--- config.mk ---
export PLATFORM = asap7
export DESIGN_NAME = wb_addr_decoder_flat
export DESIGN_NICKNAME = d
export VERILOG_FILES = /design/src/rtl/wb_addr_decoder_pkg.sv /design/src/rtl/wb_addr_decoder_if.sv /design/src/rtl/wb_addr_decoder_watchdog.sv /design/src/rtl/wb_addr_decoder.sv /design/src/flat_wrapper.sv
export SDC_FILE = /design/constraint.sdc
export NUM_CORES = 1
export LEC_CHECK = 0
export BUFFER_PORTS_ARGS = -buffer_cell BUFx2_ASAP7_75t_R
export CAP_MARGIN = 5
export CORE_AREA = 1 1 18.1 18.3
export CORNER = BC
export CTS_CLUSTER_DIAMETER = 10
export DETAILED_ROUTE_END_ITERATION = 7
export DIE_AREA = 0 0 19.1 19.3
export PLACE_DENSITY = 0.53
export SETUP_SLACK_MARGIN = 15.0
export SYNTH_ARGS = -nofsm -noshare
export SYNTH_HDL_FRONTEND = slang
export SYNTH_SLANG_ARGS = --single-unit
--- constraint.sdc ---
# times in ps, capacitances in fF
create_clock -name wb_clk -period 249 [get_ports wb_clk]
set_input_delay 24.9 -clock wb_clk [delete_from_list [all_inputs] [get_ports wb_clk]]
set_output_delay 24.9 -clock wb_clk [all_outputs]
set_load 10 [all_outputs]
--- src/rtl/wb_addr_decoder_pkg.sv ---
// Shared types and default address map for the Wishbone address decoder.
// Four 256 MiB windows at 0x0000_0000, 0x1000_0000, 0x2000_0000 and 0x3000_0000.
package wb_addr_decoder_pkg;

    localparam int NUM_SLAVES = 4;

    localparam logic [NUM_SLAVES*32-1:0] DEFAULT_SLAVE_BASE =
        {32'h3000_0000, 32'h2000_0000, 32'h1000_0000, 32'h0000_0000};
    localparam logic [NUM_SLAVES*32-1:0] DEFAULT_SLAVE_MASK = {4{32'hF000_0000}};

    typedef enum logic [1:0] {
        IDLE,
        ACTIVE,
        ERROR
    } dec_state_t;

endpackage

--- src/rtl/wb_addr_decoder_if.sv ---
// Classic Wishbone bus bundle; the master modport drives the request, the slave modport answers.
// Purely a wiring bundle: no latency, and backpressure is the slave holding off ACK.
interface wb_if #(
    parameter int AW = 32,
    parameter int DW = 32
);
    logic [AW-1:0]   ADR;
    logic [DW-1:0]   DAT_W;
    logic [DW-1:0]   DAT_R;
    logic            WE;
    logic [DW/8-1:0] SEL;
    logic            CYC;
    logic            STB;
    logic [2:0]      CTI;
    logic [1:0]      BTE;
    logic            ACK;
    logic            ERR;

    modport master (
        output ADR, DAT_W, WE, SEL, CYC, STB, CTI, BTE,
        input  DAT_R, ACK, ERR
    );

    modport slave (
        input  ADR, DAT_W, WE, SEL, CYC, STB, CTI, BTE,
        output DAT_R, ACK, ERR
    );
endinterface

--- src/rtl/wb_addr_decoder_watchdog.sv ---
// Counts cycles a selected slave has left a request unanswered; o_expire is combinational on the
// final allowed cycle. Stalls (holds its count) once expired until cleared; no backpressure.
module wb_watchdog #(
    parameter int TIMEOUT_CYCLES = 255
) (
    input  logic wb_clk,
    input  logic rst,
    input  logic i_clear,
    input  logic i_enable,
    output logic o_expire
);

    logic [15:0] r_count;

    always_ff @(posedge wb_clk) begin
        if (rst || i_clear) begin
            r_count <= '0;
        end else if (i_enable && !o_expire) begin
            r_count <= r_count + 16'd1;
        end
    end

    assign o_expire = i_enable && (r_count == 16'(TIMEOUT_CYCLES - 1));

endmodule

--- src/rtl/wb_addr_decoder.sv ---
// One-master, four-slave Wishbone address decoder with a response watchdog; request registered
// (slave sees it one cycle after STB), response passed back combinationally; slave ACK is the backpressure.
module wb_addr_decoder
    import wb_addr_decoder_pkg::*;
#(
    parameter int                                     WB_ADDRESS_WIDTH = 32,
    parameter int                                     WB_DATA_WIDTH    = 32,
    parameter logic [NUM_SLAVES*WB_ADDRESS_WIDTH-1:0] SLAVE_BASE       = DEFAULT_SLAVE_BASE,
    parameter logic [NUM_SLAVES*WB_ADDRESS_WIDTH-1:0] SLAVE_MASK       = DEFAULT_SLAVE_MASK,
    parameter int                                     TIMEOUT_CYCLES   = 255,
    parameter bit                                     ERR_AS_ACK       = 1'b1,
    parameter logic [WB_DATA_WIDTH-1:0]               ERR_DATA         = 32'hDEAD_BEEF
) (
    input  logic wb_clk,
    input  logic rst,
    wb_if.slave  wb_i,
    wb_if.master m0_o,
    wb_if.master m1_o,
    wb_if.master m2_o,
    wb_if.master m3_o
);

    localparam int AW = WB_ADDRESS_WIDTH;

    dec_state_t              r_state;
    dec_state_t              w_next;
    logic [NUM_SLAVES-1:0]   r_sel;
    logic [NUM_SLAVES-1:0]   w_match_sel;
    logic [NUM_SLAVES-1:0]   w_port_en;
    logic [NUM_SLAVES-1:0]   w_s_ack;
    logic [NUM_SLAVES-1:0]   w_s_err;
    logic [WB_DATA_WIDTH-1:0] w_s_dat [NUM_SLAVES];
    logic                    w_req;
    logic                    w_active;
    logic                    w_sel_ack;
    logic                    w_sel_err;
    logic                    w_wd_clear;
    logic                    w_wd_expire;

    assign w_req = wb_i.CYC & wb_i.STB;

    // Scan from the top index down so the lowest matching slave is the last writer and wins.
    always_comb begin
        w_match_sel = '0;
        for (int i = NUM_SLAVES - 1; i >= 0; i--) begin
            if ((wb_i.ADR & SLAVE_MASK[i*AW +: AW]) == (SLAVE_BASE[i*AW +: AW] & SLAVE_MASK[i*AW +: AW])) begin
                w_match_sel    = '0;
                w_match_sel[i] = 1'b1;
            end
        end
    end

    // Reset gates every output combinationally so a mid-transaction reset is silent immediately.
    assign w_active  = (r_state == ACTIVE) && !rst;
    assign w_port_en = w_active ? r_sel : '0;
    assign w_sel_ack = w_active && wb_i.CYC && |(r_sel & w_s_ack);
    assign w_sel_err = w_active && wb_i.CYC && |(r_sel & w_s_err);

    always_ff @(posedge wb_clk) begin
        if (rst) begin
            r_state <= IDLE;
            r_sel   <= '0;
        end else begin
            r_state <= w_next;
            if (r_state == IDLE && w_req) begin
                r_sel <= w_match_sel;
            end
        end
    end

    always_comb begin
        w_next     = r_state;
        w_wd_clear = 1'b0;
        case (r_state)
            IDLE: begin
                if (w_req) begin
                    w_wd_clear = 1'b1;
                    w_next     = (|w_match_sel) ? ACTIVE : ERROR;
                end
            end
            ACTIVE: begin
                if (!wb_i.CYC || w_sel_ack || w_sel_err) begin
                    w_next = IDLE;
                end else if (w_wd_expire) begin
                    w_next = ERROR;
                end
            end
            default: w_next = IDLE;
        endcase
    end

    wb_watchdog #(
        .TIMEOUT_CYCLES(TIMEOUT_CYCLES)
    ) u_watchdog (
        .wb_clk  (wb_clk),
        .rst     (rst),
        .i_clear (w_wd_clear),
        .i_enable(w_active),
        .o_expire(w_wd_expire)
    );

    always_comb begin
        wb_i.DAT_R = '0;
        wb_i.ACK   = 1'b0;
        wb_i.ERR   = 1'b0;
        if (w_active) begin
            wb_i.ACK = w_sel_ack;
            wb_i.ERR = w_sel_err;
            for (int i = 0; i < NUM_SLAVES; i++) begin
                if (r_sel[i]) begin
                    wb_i.DAT_R = w_s_dat[i];
                end
            end
        end else if (r_state == ERROR && !rst) begin
            wb_i.DAT_R = ERR_DATA;
            wb_i.ACK   = ERR_AS_ACK;
            wb_i.ERR   = !ERR_AS_ACK;
        end
    end

    assign w_s_ack    = {m3_o.ACK, m2_o.ACK, m1_o.ACK, m0_o.ACK};
    assign w_s_err    = {m3_o.ERR, m2_o.ERR, m1_o.ERR, m0_o.ERR};
    assign w_s_dat[0] = m0_o.DAT_R;
    assign w_s_dat[1] = m1_o.DAT_R;
    assign w_s_dat[2] = m2_o.DAT_R;
    assign w_s_dat[3] = m3_o.DAT_R;

    assign m0_o.CYC   = w_port_en[0] & wb_i.CYC;
    assign m0_o.STB   = w_port_en[0] & wb_i.STB;
    assign m0_o.ADR   = w_port_en[0] ? wb_i.ADR   : '0;
    assign m0_o.DAT_W = w_port_en[0] ? wb_i.DAT_W : '0;
    assign m0_o.WE    = w_port_en[0] & wb_i.WE;
    assign m0_o.SEL   = w_port_en[0] ? wb_i.SEL   : '0;
    assign m0_o.CTI   = w_port_en[0] ? wb_i.CTI   : '0;
    assign m0_o.BTE   = w_port_en[0] ? wb_i.BTE   : '0;

    assign m1_o.CYC   = w_port_en[1] & wb_i.CYC;
    assign m1_o.STB   = w_port_en[1] & wb_i.STB;
    assign m1_o.ADR   = w_port_en[1] ? wb_i.ADR   : '0;
    assign m1_o.DAT_W = w_port_en[1] ? wb_i.DAT_W : '0;
    assign m1_o.WE    = w_port_en[1] & wb_i.WE;
    assign m1_o.SEL   = w_port_en[1] ? wb_i.SEL   : '0;
    assign m1_o.CTI   = w_port_en[1] ? wb_i.CTI   : '0;
    assign m1_o.BTE   = w_port_en[1] ? wb_i.BTE   : '0;

    assign m2_o.CYC   = w_port_en[2] & wb_i.CYC;
    assign m2_o.STB   = w_port_en[2] & wb_i.STB;
    assign m2_o.ADR   = w_port_en[2] ? wb_i.ADR   : '0;
    assign m2_o.DAT_W = w_port_en[2] ? wb_i.DAT_W : '0;
    assign m2_o.WE    = w_port_en[2] & wb_i.WE;
    assign m2_o.SEL   = w_port_en[2] ? wb_i.SEL   : '0;
    assign m2_o.CTI   = w_port_en[2] ? wb_i.CTI   : '0;
    assign m2_o.BTE   = w_port_en[2] ? wb_i.BTE   : '0;

    assign m3_o.CYC   = w_port_en[3] & wb_i.CYC;
    assign m3_o.STB   = w_port_en[3] & wb_i.STB;
    assign m3_o.ADR   = w_port_en[3] ? wb_i.ADR   : '0;
    assign m3_o.DAT_W = w_port_en[3] ? wb_i.DAT_W : '0;
    assign m3_o.WE    = w_port_en[3] & wb_i.WE;
    assign m3_o.SEL   = w_port_en[3] ? wb_i.SEL   : '0;
    assign m3_o.CTI   = w_port_en[3] ? wb_i.CTI   : '0;
    assign m3_o.BTE   = w_port_en[3] ? wb_i.BTE   : '0;

endmodule
--- src/flat_wrapper.sv ---
// flat-port wrapper written by rule: the top's interface ports become plain ports
module wb_addr_decoder_flat import wb_addr_decoder_pkg::*;
#(
    parameter int                                     WB_ADDRESS_WIDTH = 32,
    parameter int                                     WB_DATA_WIDTH    = 32,
    parameter logic [NUM_SLAVES*WB_ADDRESS_WIDTH-1:0] SLAVE_BASE       = DEFAULT_SLAVE_BASE,
    parameter logic [NUM_SLAVES*WB_ADDRESS_WIDTH-1:0] SLAVE_MASK       = DEFAULT_SLAVE_MASK,
    parameter int                                     TIMEOUT_CYCLES   = 255,
    parameter bit                                     ERR_AS_ACK       = 1'b1,
    parameter logic [WB_DATA_WIDTH-1:0]               ERR_DATA         = 32'hDEAD_BEEF
)
  (wb_clk, rst, wb_i_ADR, wb_i_DAT_W, wb_i_WE, wb_i_SEL, wb_i_CYC, wb_i_STB, wb_i_CTI, wb_i_BTE, wb_i_DAT_R, wb_i_ACK, wb_i_ERR, m0_o_ADR, m0_o_DAT_W, m0_o_WE, m0_o_SEL, m0_o_CYC, m0_o_STB, m0_o_CTI, m0_o_BTE, m0_o_DAT_R, m0_o_ACK, m0_o_ERR, m1_o_ADR, m1_o_DAT_W, m1_o_WE, m1_o_SEL, m1_o_CYC, m1_o_STB, m1_o_CTI, m1_o_BTE, m1_o_DAT_R, m1_o_ACK, m1_o_ERR, m2_o_ADR, m2_o_DAT_W, m2_o_WE, m2_o_SEL, m2_o_CYC, m2_o_STB, m2_o_CTI, m2_o_BTE, m2_o_DAT_R, m2_o_ACK, m2_o_ERR, m3_o_ADR, m3_o_DAT_W, m3_o_WE, m3_o_SEL, m3_o_CYC, m3_o_STB, m3_o_CTI, m3_o_BTE, m3_o_DAT_R, m3_o_ACK, m3_o_ERR);
  wb_if wb_i_i ();
  wb_if m0_o_i ();
  wb_if m1_o_i ();
  wb_if m2_o_i ();
  wb_if m3_o_i ();
  input  logic wb_clk;
  input  logic rst;
  input wire logic [$bits(wb_i_i.ADR)-1:0] wb_i_ADR;
  input wire logic [$bits(wb_i_i.DAT_W)-1:0] wb_i_DAT_W;
  input wire logic [$bits(wb_i_i.WE)-1:0] wb_i_WE;
  input wire logic [$bits(wb_i_i.SEL)-1:0] wb_i_SEL;
  input wire logic [$bits(wb_i_i.CYC)-1:0] wb_i_CYC;
  input wire logic [$bits(wb_i_i.STB)-1:0] wb_i_STB;
  input wire logic [$bits(wb_i_i.CTI)-1:0] wb_i_CTI;
  input wire logic [$bits(wb_i_i.BTE)-1:0] wb_i_BTE;
  output wire logic [$bits(wb_i_i.DAT_R)-1:0] wb_i_DAT_R;
  output wire logic [$bits(wb_i_i.ACK)-1:0] wb_i_ACK;
  output wire logic [$bits(wb_i_i.ERR)-1:0] wb_i_ERR;
  output wire logic [$bits(m0_o_i.ADR)-1:0] m0_o_ADR;
  output wire logic [$bits(m0_o_i.DAT_W)-1:0] m0_o_DAT_W;
  output wire logic [$bits(m0_o_i.WE)-1:0] m0_o_WE;
  output wire logic [$bits(m0_o_i.SEL)-1:0] m0_o_SEL;
  output wire logic [$bits(m0_o_i.CYC)-1:0] m0_o_CYC;
  output wire logic [$bits(m0_o_i.STB)-1:0] m0_o_STB;
  output wire logic [$bits(m0_o_i.CTI)-1:0] m0_o_CTI;
  output wire logic [$bits(m0_o_i.BTE)-1:0] m0_o_BTE;
  input wire logic [$bits(m0_o_i.DAT_R)-1:0] m0_o_DAT_R;
  input wire logic [$bits(m0_o_i.ACK)-1:0] m0_o_ACK;
  input wire logic [$bits(m0_o_i.ERR)-1:0] m0_o_ERR;
  output wire logic [$bits(m1_o_i.ADR)-1:0] m1_o_ADR;
  output wire logic [$bits(m1_o_i.DAT_W)-1:0] m1_o_DAT_W;
  output wire logic [$bits(m1_o_i.WE)-1:0] m1_o_WE;
  output wire logic [$bits(m1_o_i.SEL)-1:0] m1_o_SEL;
  output wire logic [$bits(m1_o_i.CYC)-1:0] m1_o_CYC;
  output wire logic [$bits(m1_o_i.STB)-1:0] m1_o_STB;
  output wire logic [$bits(m1_o_i.CTI)-1:0] m1_o_CTI;
  output wire logic [$bits(m1_o_i.BTE)-1:0] m1_o_BTE;
  input wire logic [$bits(m1_o_i.DAT_R)-1:0] m1_o_DAT_R;
  input wire logic [$bits(m1_o_i.ACK)-1:0] m1_o_ACK;
  input wire logic [$bits(m1_o_i.ERR)-1:0] m1_o_ERR;
  output wire logic [$bits(m2_o_i.ADR)-1:0] m2_o_ADR;
  output wire logic [$bits(m2_o_i.DAT_W)-1:0] m2_o_DAT_W;
  output wire logic [$bits(m2_o_i.WE)-1:0] m2_o_WE;
  output wire logic [$bits(m2_o_i.SEL)-1:0] m2_o_SEL;
  output wire logic [$bits(m2_o_i.CYC)-1:0] m2_o_CYC;
  output wire logic [$bits(m2_o_i.STB)-1:0] m2_o_STB;
  output wire logic [$bits(m2_o_i.CTI)-1:0] m2_o_CTI;
  output wire logic [$bits(m2_o_i.BTE)-1:0] m2_o_BTE;
  input wire logic [$bits(m2_o_i.DAT_R)-1:0] m2_o_DAT_R;
  input wire logic [$bits(m2_o_i.ACK)-1:0] m2_o_ACK;
  input wire logic [$bits(m2_o_i.ERR)-1:0] m2_o_ERR;
  output wire logic [$bits(m3_o_i.ADR)-1:0] m3_o_ADR;
  output wire logic [$bits(m3_o_i.DAT_W)-1:0] m3_o_DAT_W;
  output wire logic [$bits(m3_o_i.WE)-1:0] m3_o_WE;
  output wire logic [$bits(m3_o_i.SEL)-1:0] m3_o_SEL;
  output wire logic [$bits(m3_o_i.CYC)-1:0] m3_o_CYC;
  output wire logic [$bits(m3_o_i.STB)-1:0] m3_o_STB;
  output wire logic [$bits(m3_o_i.CTI)-1:0] m3_o_CTI;
  output wire logic [$bits(m3_o_i.BTE)-1:0] m3_o_BTE;
  input wire logic [$bits(m3_o_i.DAT_R)-1:0] m3_o_DAT_R;
  input wire logic [$bits(m3_o_i.ACK)-1:0] m3_o_ACK;
  input wire logic [$bits(m3_o_i.ERR)-1:0] m3_o_ERR;
  assign wb_i_i.ADR = wb_i_ADR;
  assign wb_i_i.DAT_W = wb_i_DAT_W;
  assign wb_i_i.WE = wb_i_WE;
  assign wb_i_i.SEL = wb_i_SEL;
  assign wb_i_i.CYC = wb_i_CYC;
  assign wb_i_i.STB = wb_i_STB;
  assign wb_i_i.CTI = wb_i_CTI;
  assign wb_i_i.BTE = wb_i_BTE;
  assign wb_i_DAT_R = wb_i_i.DAT_R;
  assign wb_i_ACK = wb_i_i.ACK;
  assign wb_i_ERR = wb_i_i.ERR;
  assign m0_o_ADR = m0_o_i.ADR;
  assign m0_o_DAT_W = m0_o_i.DAT_W;
  assign m0_o_WE = m0_o_i.WE;
  assign m0_o_SEL = m0_o_i.SEL;
  assign m0_o_CYC = m0_o_i.CYC;
  assign m0_o_STB = m0_o_i.STB;
  assign m0_o_CTI = m0_o_i.CTI;
  assign m0_o_BTE = m0_o_i.BTE;
  assign m0_o_i.DAT_R = m0_o_DAT_R;
  assign m0_o_i.ACK = m0_o_ACK;
  assign m0_o_i.ERR = m0_o_ERR;
  assign m1_o_ADR = m1_o_i.ADR;
  assign m1_o_DAT_W = m1_o_i.DAT_W;
  assign m1_o_WE = m1_o_i.WE;
  assign m1_o_SEL = m1_o_i.SEL;
  assign m1_o_CYC = m1_o_i.CYC;
  assign m1_o_STB = m1_o_i.STB;
  assign m1_o_CTI = m1_o_i.CTI;
  assign m1_o_BTE = m1_o_i.BTE;
  assign m1_o_i.DAT_R = m1_o_DAT_R;
  assign m1_o_i.ACK = m1_o_ACK;
  assign m1_o_i.ERR = m1_o_ERR;
  assign m2_o_ADR = m2_o_i.ADR;
  assign m2_o_DAT_W = m2_o_i.DAT_W;
  assign m2_o_WE = m2_o_i.WE;
  assign m2_o_SEL = m2_o_i.SEL;
  assign m2_o_CYC = m2_o_i.CYC;
  assign m2_o_STB = m2_o_i.STB;
  assign m2_o_CTI = m2_o_i.CTI;
  assign m2_o_BTE = m2_o_i.BTE;
  assign m2_o_i.DAT_R = m2_o_DAT_R;
  assign m2_o_i.ACK = m2_o_ACK;
  assign m2_o_i.ERR = m2_o_ERR;
  assign m3_o_ADR = m3_o_i.ADR;
  assign m3_o_DAT_W = m3_o_i.DAT_W;
  assign m3_o_WE = m3_o_i.WE;
  assign m3_o_SEL = m3_o_i.SEL;
  assign m3_o_CYC = m3_o_i.CYC;
  assign m3_o_STB = m3_o_i.STB;
  assign m3_o_CTI = m3_o_i.CTI;
  assign m3_o_BTE = m3_o_i.BTE;
  assign m3_o_i.DAT_R = m3_o_DAT_R;
  assign m3_o_i.ACK = m3_o_ACK;
  assign m3_o_i.ERR = m3_o_ERR;
  wb_addr_decoder #(.WB_ADDRESS_WIDTH(WB_ADDRESS_WIDTH), .WB_DATA_WIDTH(WB_DATA_WIDTH), .SLAVE_BASE(SLAVE_BASE), .SLAVE_MASK(SLAVE_MASK), .TIMEOUT_CYCLES(TIMEOUT_CYCLES), .ERR_AS_ACK(ERR_AS_ACK), .ERR_DATA(ERR_DATA)) u_core (.wb_clk(wb_clk), .rst(rst), .wb_i(wb_i_i), .m0_o(m0_o_i), .m1_o(m1_o_i), .m2_o(m2_o_i), .m3_o(m3_o_i));
endmodule
==> impl_results.md, run 1 <==
* Hold Worst Slack at 8.654 ps
* Cell family with most CP delay: buffers and inverters
* Asr flop ratio synth at 0%
* Setup crit start kind: flop
* Die area at 368.6 um^2
* Status: finished, violations left
* Synth Area per Inst at 0.09902 um^2
* Row cnt at 63
* GR Util All Layers at 10.45%
* Worst-margin pin slew at 235.2 ps
* Layout area overhead at 90.37%
* ANT nets after route at 0
* Share of cells above drive strength 1 at 66.47%
* M4 wire len at 501 um
* DRT Pass-1 Iters at 5
* Root Buffer: BUFx4
* Largest net degree at the start of global routing at 80
* GPL Wtd Cong at 0.6067
* CTS buffer count at 3
* Synthesized Nets at 847
* Max Slew Vio Count at 0
* DR WL/cell at 2.830 um
* # clock sinks at 22
* Peak supply drop at 2.236 mV
* RR Startpoint: u_core.r_state[1]$_SDFFE_PP0P_
* Final Hold Violating Endpoints at 0
* Mapped Cells at 633
* Peak Freq at 3.616 GHz
* Final min period at 276.6 ps
* Worst slew margin at 26.49%
* Non-filler cells, final at 1286
* Register Area at 6.430 um^2
* Clk pin slew, worst setup/hold paths at 18 ps
* Failing checks: negative setup slack
* FF-to-FF End: u_core.u_watchdog.r_count[15]$_SDFFE_PP0P_
* Routed wl M3 at 1553 um
* Hold Path Class: input pin to flop
* CP peak stage delay at 39 ps
* Skew final at 2.299 ps
* Synthesized cell area at 62.68 um^2
* Wl on M2 at 1185 um
* Crit path max-delay cell type: DFFHQNx1
* WS Path Type: flop to primary output
* Initial drt markers at 254
* TritonCTS clock tree: done
* Worst Setup EP: m0_o_DAT_W[10]
* DR top layer: M5
* Clock insertion delay at the later pin of the skew report at 40 ps
* DR DRC count at 0
* Die height at 19.30 um
* Final period util at 111.1%
* Via Count at 9237
* Number of inserted diodes at 0
* Vias per inst at 7.183
* Leak Pwr at 0.1046 uW
* Stages on the worst setup path at 4
* Cell variety after synth at 27
* Die width at 19.10 um
* Commonest register cell after synthesis: DFFHQNx1
* CORE AREA at 290.3 um^2
* Final setup viols at 52
* First-pass GRT wire length at 4843 um
* Initial Util at 21.59%
* Area of the multi-input gates at 49.99 um^2
* Inst Count DP at 1249
* R2r worst-path depth at 5
* Crit path launch: u_core.r_sel[0]$_SDFFE_PP0P_
* Hold Buf Count CTS at 0
* IO Pins at 552
* Required time of the critical path at 224 ps
* Synth warnings at 1
* I/O Buffers at 551
* Total routed wirelength at 3640 um
* RSZ-0062 raised after global routing: yes
* Crit-path max FO at 79
* Sequential area share after synthesis at 10.23%
* R2R setup slack at 42 ps
* Pwr dens at 3247 nW/um^2
* MaxCap Viol Count at 0
* Setup TNS at -835.0 ps
* Vias in the first global route at 7984
* CP Buf/Inv Count at 3
* GR Overflow Total at 0
* CP Capture Type: primary output
* Worst setup margin at -27.57 ps
* CP arrival at 252 ps
* H-tree levels at 1
* DP HPWL at 2801 um
* Yosys reg bits at 22
* # fillers at 1542
* Max Buffers Root-to-Sink at 2
* Nets at 1375
* CP Cell Sequence: INVx2, BUFx8, AND3x1, BUFx2
[timing repair]
item	CTS	global route
setup buffers	13	8
cloned	3	10
pin swaps	47	32
gates resized for setup	219	268
endpoints found under the setup margin	317	319
[cell usage in the layout, fill, tap and decap left out, types with 16 or more instances in the layout]
| cell type | synthesis | routed |
|---|---|---|
| AND2x2 | 90 | 88 |
| AND3x1 | 265 | 263 |
| AO221x1 | 35 | 34 |
| BUFx2 | 85 | 330 |
| BUFx3 | 0 | 136 |
| BUFx4f | 0 | 16 |
| BUFx6f | 2 | 105 |
| DFFHQNx1 | 22 | 21 |
| OA211x2 | 34 | 34 |
| OR3x1 | 28 | 28 |
[stage by stage]
stage | setup slack [ps] | power [uW] | instance area (um^2) | util, %
after CTS | 10.88 | 381.3 | 110.0 | 37.91
after floorplan | 39.67 | 186.9 | 62.68 | -
after detailed placement | 13.15 | 293.0 | 103.1 | 35.53
final | -27.57 | 387.5 | 119.3 | 41.11
after global routing | -16.99 | 398.7 | 119.3 | 41.11
after global placement | 11.76 | 292.6 | 103.1 | 35.53
[where the power goes]
group | leakage, uW | internal (uW) | switching, uW
Clock | 0.000315 | 38.7 | 42.4
Sequential | 0.00367 | 133 | 0.999
Combinational | 0.101 | 86.2 | 85.6
[Yosys cell counts, types with 3 or more instances]
library cell / count / area [um^2]
AND3x1: 265 / 23.18
AND2x2: 90 / 7.873
BUFx2: 85 / 6.197
AO221x1: 35 / 5.103
OA211x2: 34 / 3.966
OR3x1: 28 / 2.449
DFFHQNx1: 22 / 6.415
INVx1: 11 / 0.4811
NAND2x1: 8 / 0.6998
OA21x2: 8 / 0.8165
OAI21x1: 7 / 0.8165
OR2x2: 5 / 0.4374
XOR2x2: 5 / 0.8019
AO32x1: 4 / 0.4666
OR5x1: 4 / 0.4666
AND4x1: 3 / 0.3062
NOR2x1: 3 / 0.2624
[flip-flops by register name (all words and copies together) (netlist names)]
register,flops
u_core.u_watchdog.r_count,16
u_core.r_state,2
u_core.r_sel,4
[routing by layer]
layer	GRT usage (%)	up-vias
M1	-	3388
M2	21.05	4547
M3	19.01	961
M4	5.565	341
M5	6.072	0
M6	0	0
M7	0	-
[worst register-to-register path: cells and delay by family, from the launching register on]
| family | cells | stage delay, ps |
|---|---|---|
| compound gates | 1 | 14 |
| buf+inv | 1 | 12 |
| flops | 1 | 54 |
| simple gates | 3 | 122 |
[kinds of logic after synthesis]
group | after synthesis | synth area share [%]
buf+inv | 98 | 11.12
xor+xnor | 5 | 1.279
simple gates | 416 | 58.85
flops | 22 | 10.23
compound gates | 92 | 18.52
[area by class of cell]
| type | instances | share of cell area, % |
|---|---|---|
| Multi-Input combinational cell | 514 | 41.90 |
| Sequential cell | 22 | 5.389 |
| Inverter | 11 | 0.4643 |
| Tap cell | 126 | 3.079 |
| Clock buffer | 4 | 0.3543 |
| Timing Repair Buffer | 609 | 48.81 |
[worst min-delay path by stage]
stage	start	to	slack, ps	cells after the start
finish	rst	u_core.r_state[1]$_SDFFE_PP0P_	9	3
global route	wb_i_ADR[29]	u_core.r_sel[2]$_SDFFE_PP0P_	9	2
CTS	wb_i_ADR[29]	u_core.r_sel[3]$_SDFFE_PP0P_	8	2
detailed placement	u_core.u_watchdog.r_count[5]$_SDFFE_PP0P_	u_core.u_watchdog.r_count[5]$_SDFFE_PP0P_	45	2
global placement	u_core.u_watchdog.r_count[5]$_SDFFE_PP0P_	u_core.u_watchdog.r_count[5]$_SDFFE_PP0P_	46	2
floorplan	rst	u_core.r_state[1]$_SDFFE_PP0P_	30	2
Note: power is estimated with default switching activity, not from simulation.
==> inputs of run 2 (changes only) <==
==> constraint.sdc (replaced) <==
# times in ps, capacitances in fF
create_clock -name wb_clk -period 249 [get_ports wb_clk]
set_input_delay 62.25 -clock wb_clk [delete_from_list [all_inputs] [get_ports wb_clk]]
set_output_delay 62.25 -clock wb_clk [all_outputs]
set_load 10 [all_outputs]
==> impl_results.md, run 2 (synthesis results as in run 1) <==
* Status: finished, violations left
* Failing checks: negative setup slack
* Leak Pwr at 0.1492 uW
* Biggest regs: u_core.u_watchdog.r_count: 16 flops, u_core.r_sel: 4 flops, u_core.r_state: 2 flops
* Setup TNS at -7740 ps
* Row cnt at 63
* Layout area overhead at 133.8%
* Commonest non-fill, non-tap cell in the layout: BUFx6f
* CORE AREA at 290.3 um^2
* Final setup viols at 338
* ANT nets after route at 0
* WS Path Type: flop to primary output
* Initial Util at 21.59%
* CP arrival at 224 ps
* Hold Path Class: input pin to flop
* Final period util at 115.0%
* Max Slew Vio Count at 0
* Clock insertion delay at the later pin of the skew report at 41 ps
* Post-layout util at 50.49%
* Hold Buf Count CTS at 0
* Setup crit start kind: flop
* TritonCTS clock tree: done
* Final Hold Violating Endpoints at 0
* I/O Buffers at 551
* CP peak stage delay at 48 ps
* Post-route cell area at 146.5 um^2
* DR DRC count at 0
* Routed wl M3 at 1869 um
* Die width at 19.10 um
* Nets at 1403
* GPL Wtd Cong at 0.6270
* First-pass GRT wire length at 5422 um
* Die height at 19.30 um
* Wl on M2 at 1385 um
* MaxCap Viol Count at 0
* Root Buffer: BUFx4
* Vias per inst at 7.463
* Total routed wirelength at 4162 um
* Max Buffers Root-to-Sink at 2
* # clock sinks at 22
* Peak Freq at 3.492 GHz
* H-tree levels at 1
* Skew final at 2.905 ps
* DRT Pass-1 Iters at 4
* DR WL/cell at 3.167 um
* Max reg flops at 16
* Crit-path max FO at 25
* CP Buf/Inv Count at 3
* Peak supply drop at 2.462 mV
* GR Util All Layers at 11.88%
* Most frequent CP cell: BUFx6f
* Vias in the first global route at 8583
* Clk pin slew, worst setup/hold paths at 19 ps
* Crit path max-delay cell type: DFFHQNx1
* Share of cells above drive strength 1 at 81.06%
* CP Cell Sequence: NOR2x2, AND2x6, BUFx6f, BUFx12f, AND3x1, BUFx6f
* DP HPWL at 2898 um
* Die area at 368.6 um^2
* Commonest non-fill, non-tap cells in the layout: BUFx6f, BUFx2, AND3x2, AND3x1, BUFx12f
* IO Pins at 552
* Pwr dens at 2712 nW/um^2
* Overall Power at 397.4 uW
* Worst slew margin at 74.70%
* Worst setup margin at -37.40 ps
* Final min period at 286.4 ps
* Largest net degree at the start of global routing at 42
* Placed Area at 110.2 um^2
* Required time of the critical path at 187 ps
* GR Overflow Total at 0
* Initial drt markers at 303
* Worst-margin pin slew at 80.95 ps
* RSZ-0062 raised after global routing: yes
* Cell family with most CP delay: simple AND/OR/NAND/NOR gates
* CTS buffer count at 3
* Number of inserted diodes at 0
* CP Capture Type: primary output
* Via Count at 9806
* M4 wire len at 508 um
* Reg with most FFs: u_core.u_watchdog.r_count
-- run 2: per-stage QoR --
step / worst slack, ps / hold slack [ps] / std cells
after floorplan: 3.450 / 43.94 / 633
after CTS: -29.95 / 45.42 / 1301
final: -37.40 / 44.94 / 1314
after global routing: -41.51 / 46.25 / 1314
after global placement: -21.02 / 44.94 / 1267
after detailed placement: -20.64 / 45.24 / 1267
-- run 2: metal layers --
metal  vias to the layer above  GRT usage, %  share of wire (%)
M3                        1070         22.91                 45
M1                        3446             -                  -
M5                           0         5.814                9.6
M7                           -             0                  0
M4                         367         4.905                 12
M6                           0             0                  0
M2                        4923         24.64                 33
-- run 2: timing repair --
item,CTS,global route
cloned,19,6
endpoints found under the setup margin,338,338
pin swaps,78,50
resized for setup,683,338
setup buffers,11,7
-- run 2: worst register-to-register path, stage delays in order, from the launching register on --
cell and delay (ps):
DFFHQNx2 59, INVx1 14, OR5x1 42, BUFx6f 20
OR3x4 34, NAND2x1 9, AND3x1 18
-- run 2: path summary, 6_finish.rpt --
kind	cells past startpoint	slack, ps	start	end
worst max-delay path	6	-37	u_core.r_state[0]$_SDFFE_PP0P_	m2_o_DAT_W[13]
worst min-delay path	2	45	wb_i_ADR[29]	u_core.r_sel[2]$_SDFFE_PP0P_
worst max register to register	6	47	u_core.r_state[1]$_SDFFE_PP0P_	u_core.u_watchdog.r_count[4]$_SDFFE_PP0P_
worst min register to register	2	46	u_core.u_watchdog.r_count[5]$_SDFFE_PP0P_	u_core.u_watchdog.r_count[5]$_SDFFE_PP0P_
-- run 2: cell type report --
cell class	count	area, um^2
Fill cell	1320	143.7
Timing Repair Buffer	636	79.69
Multi-Input combinational cell	515	55.81
Sequential cell	22	6.444
Tap cell	126	3.674
Inverter	11	0.5395
Clock buffer	3	0.3062
Clock inverter	1	0.07290
-- run 2: power by group --
| part | switching [uW] | internal (uW) |
|---|---|---|
| Clock | 45.8 | 31.3 |
| Sequential | 1.33 | 133 |
| Combinational | 92.9 | 92.7 |
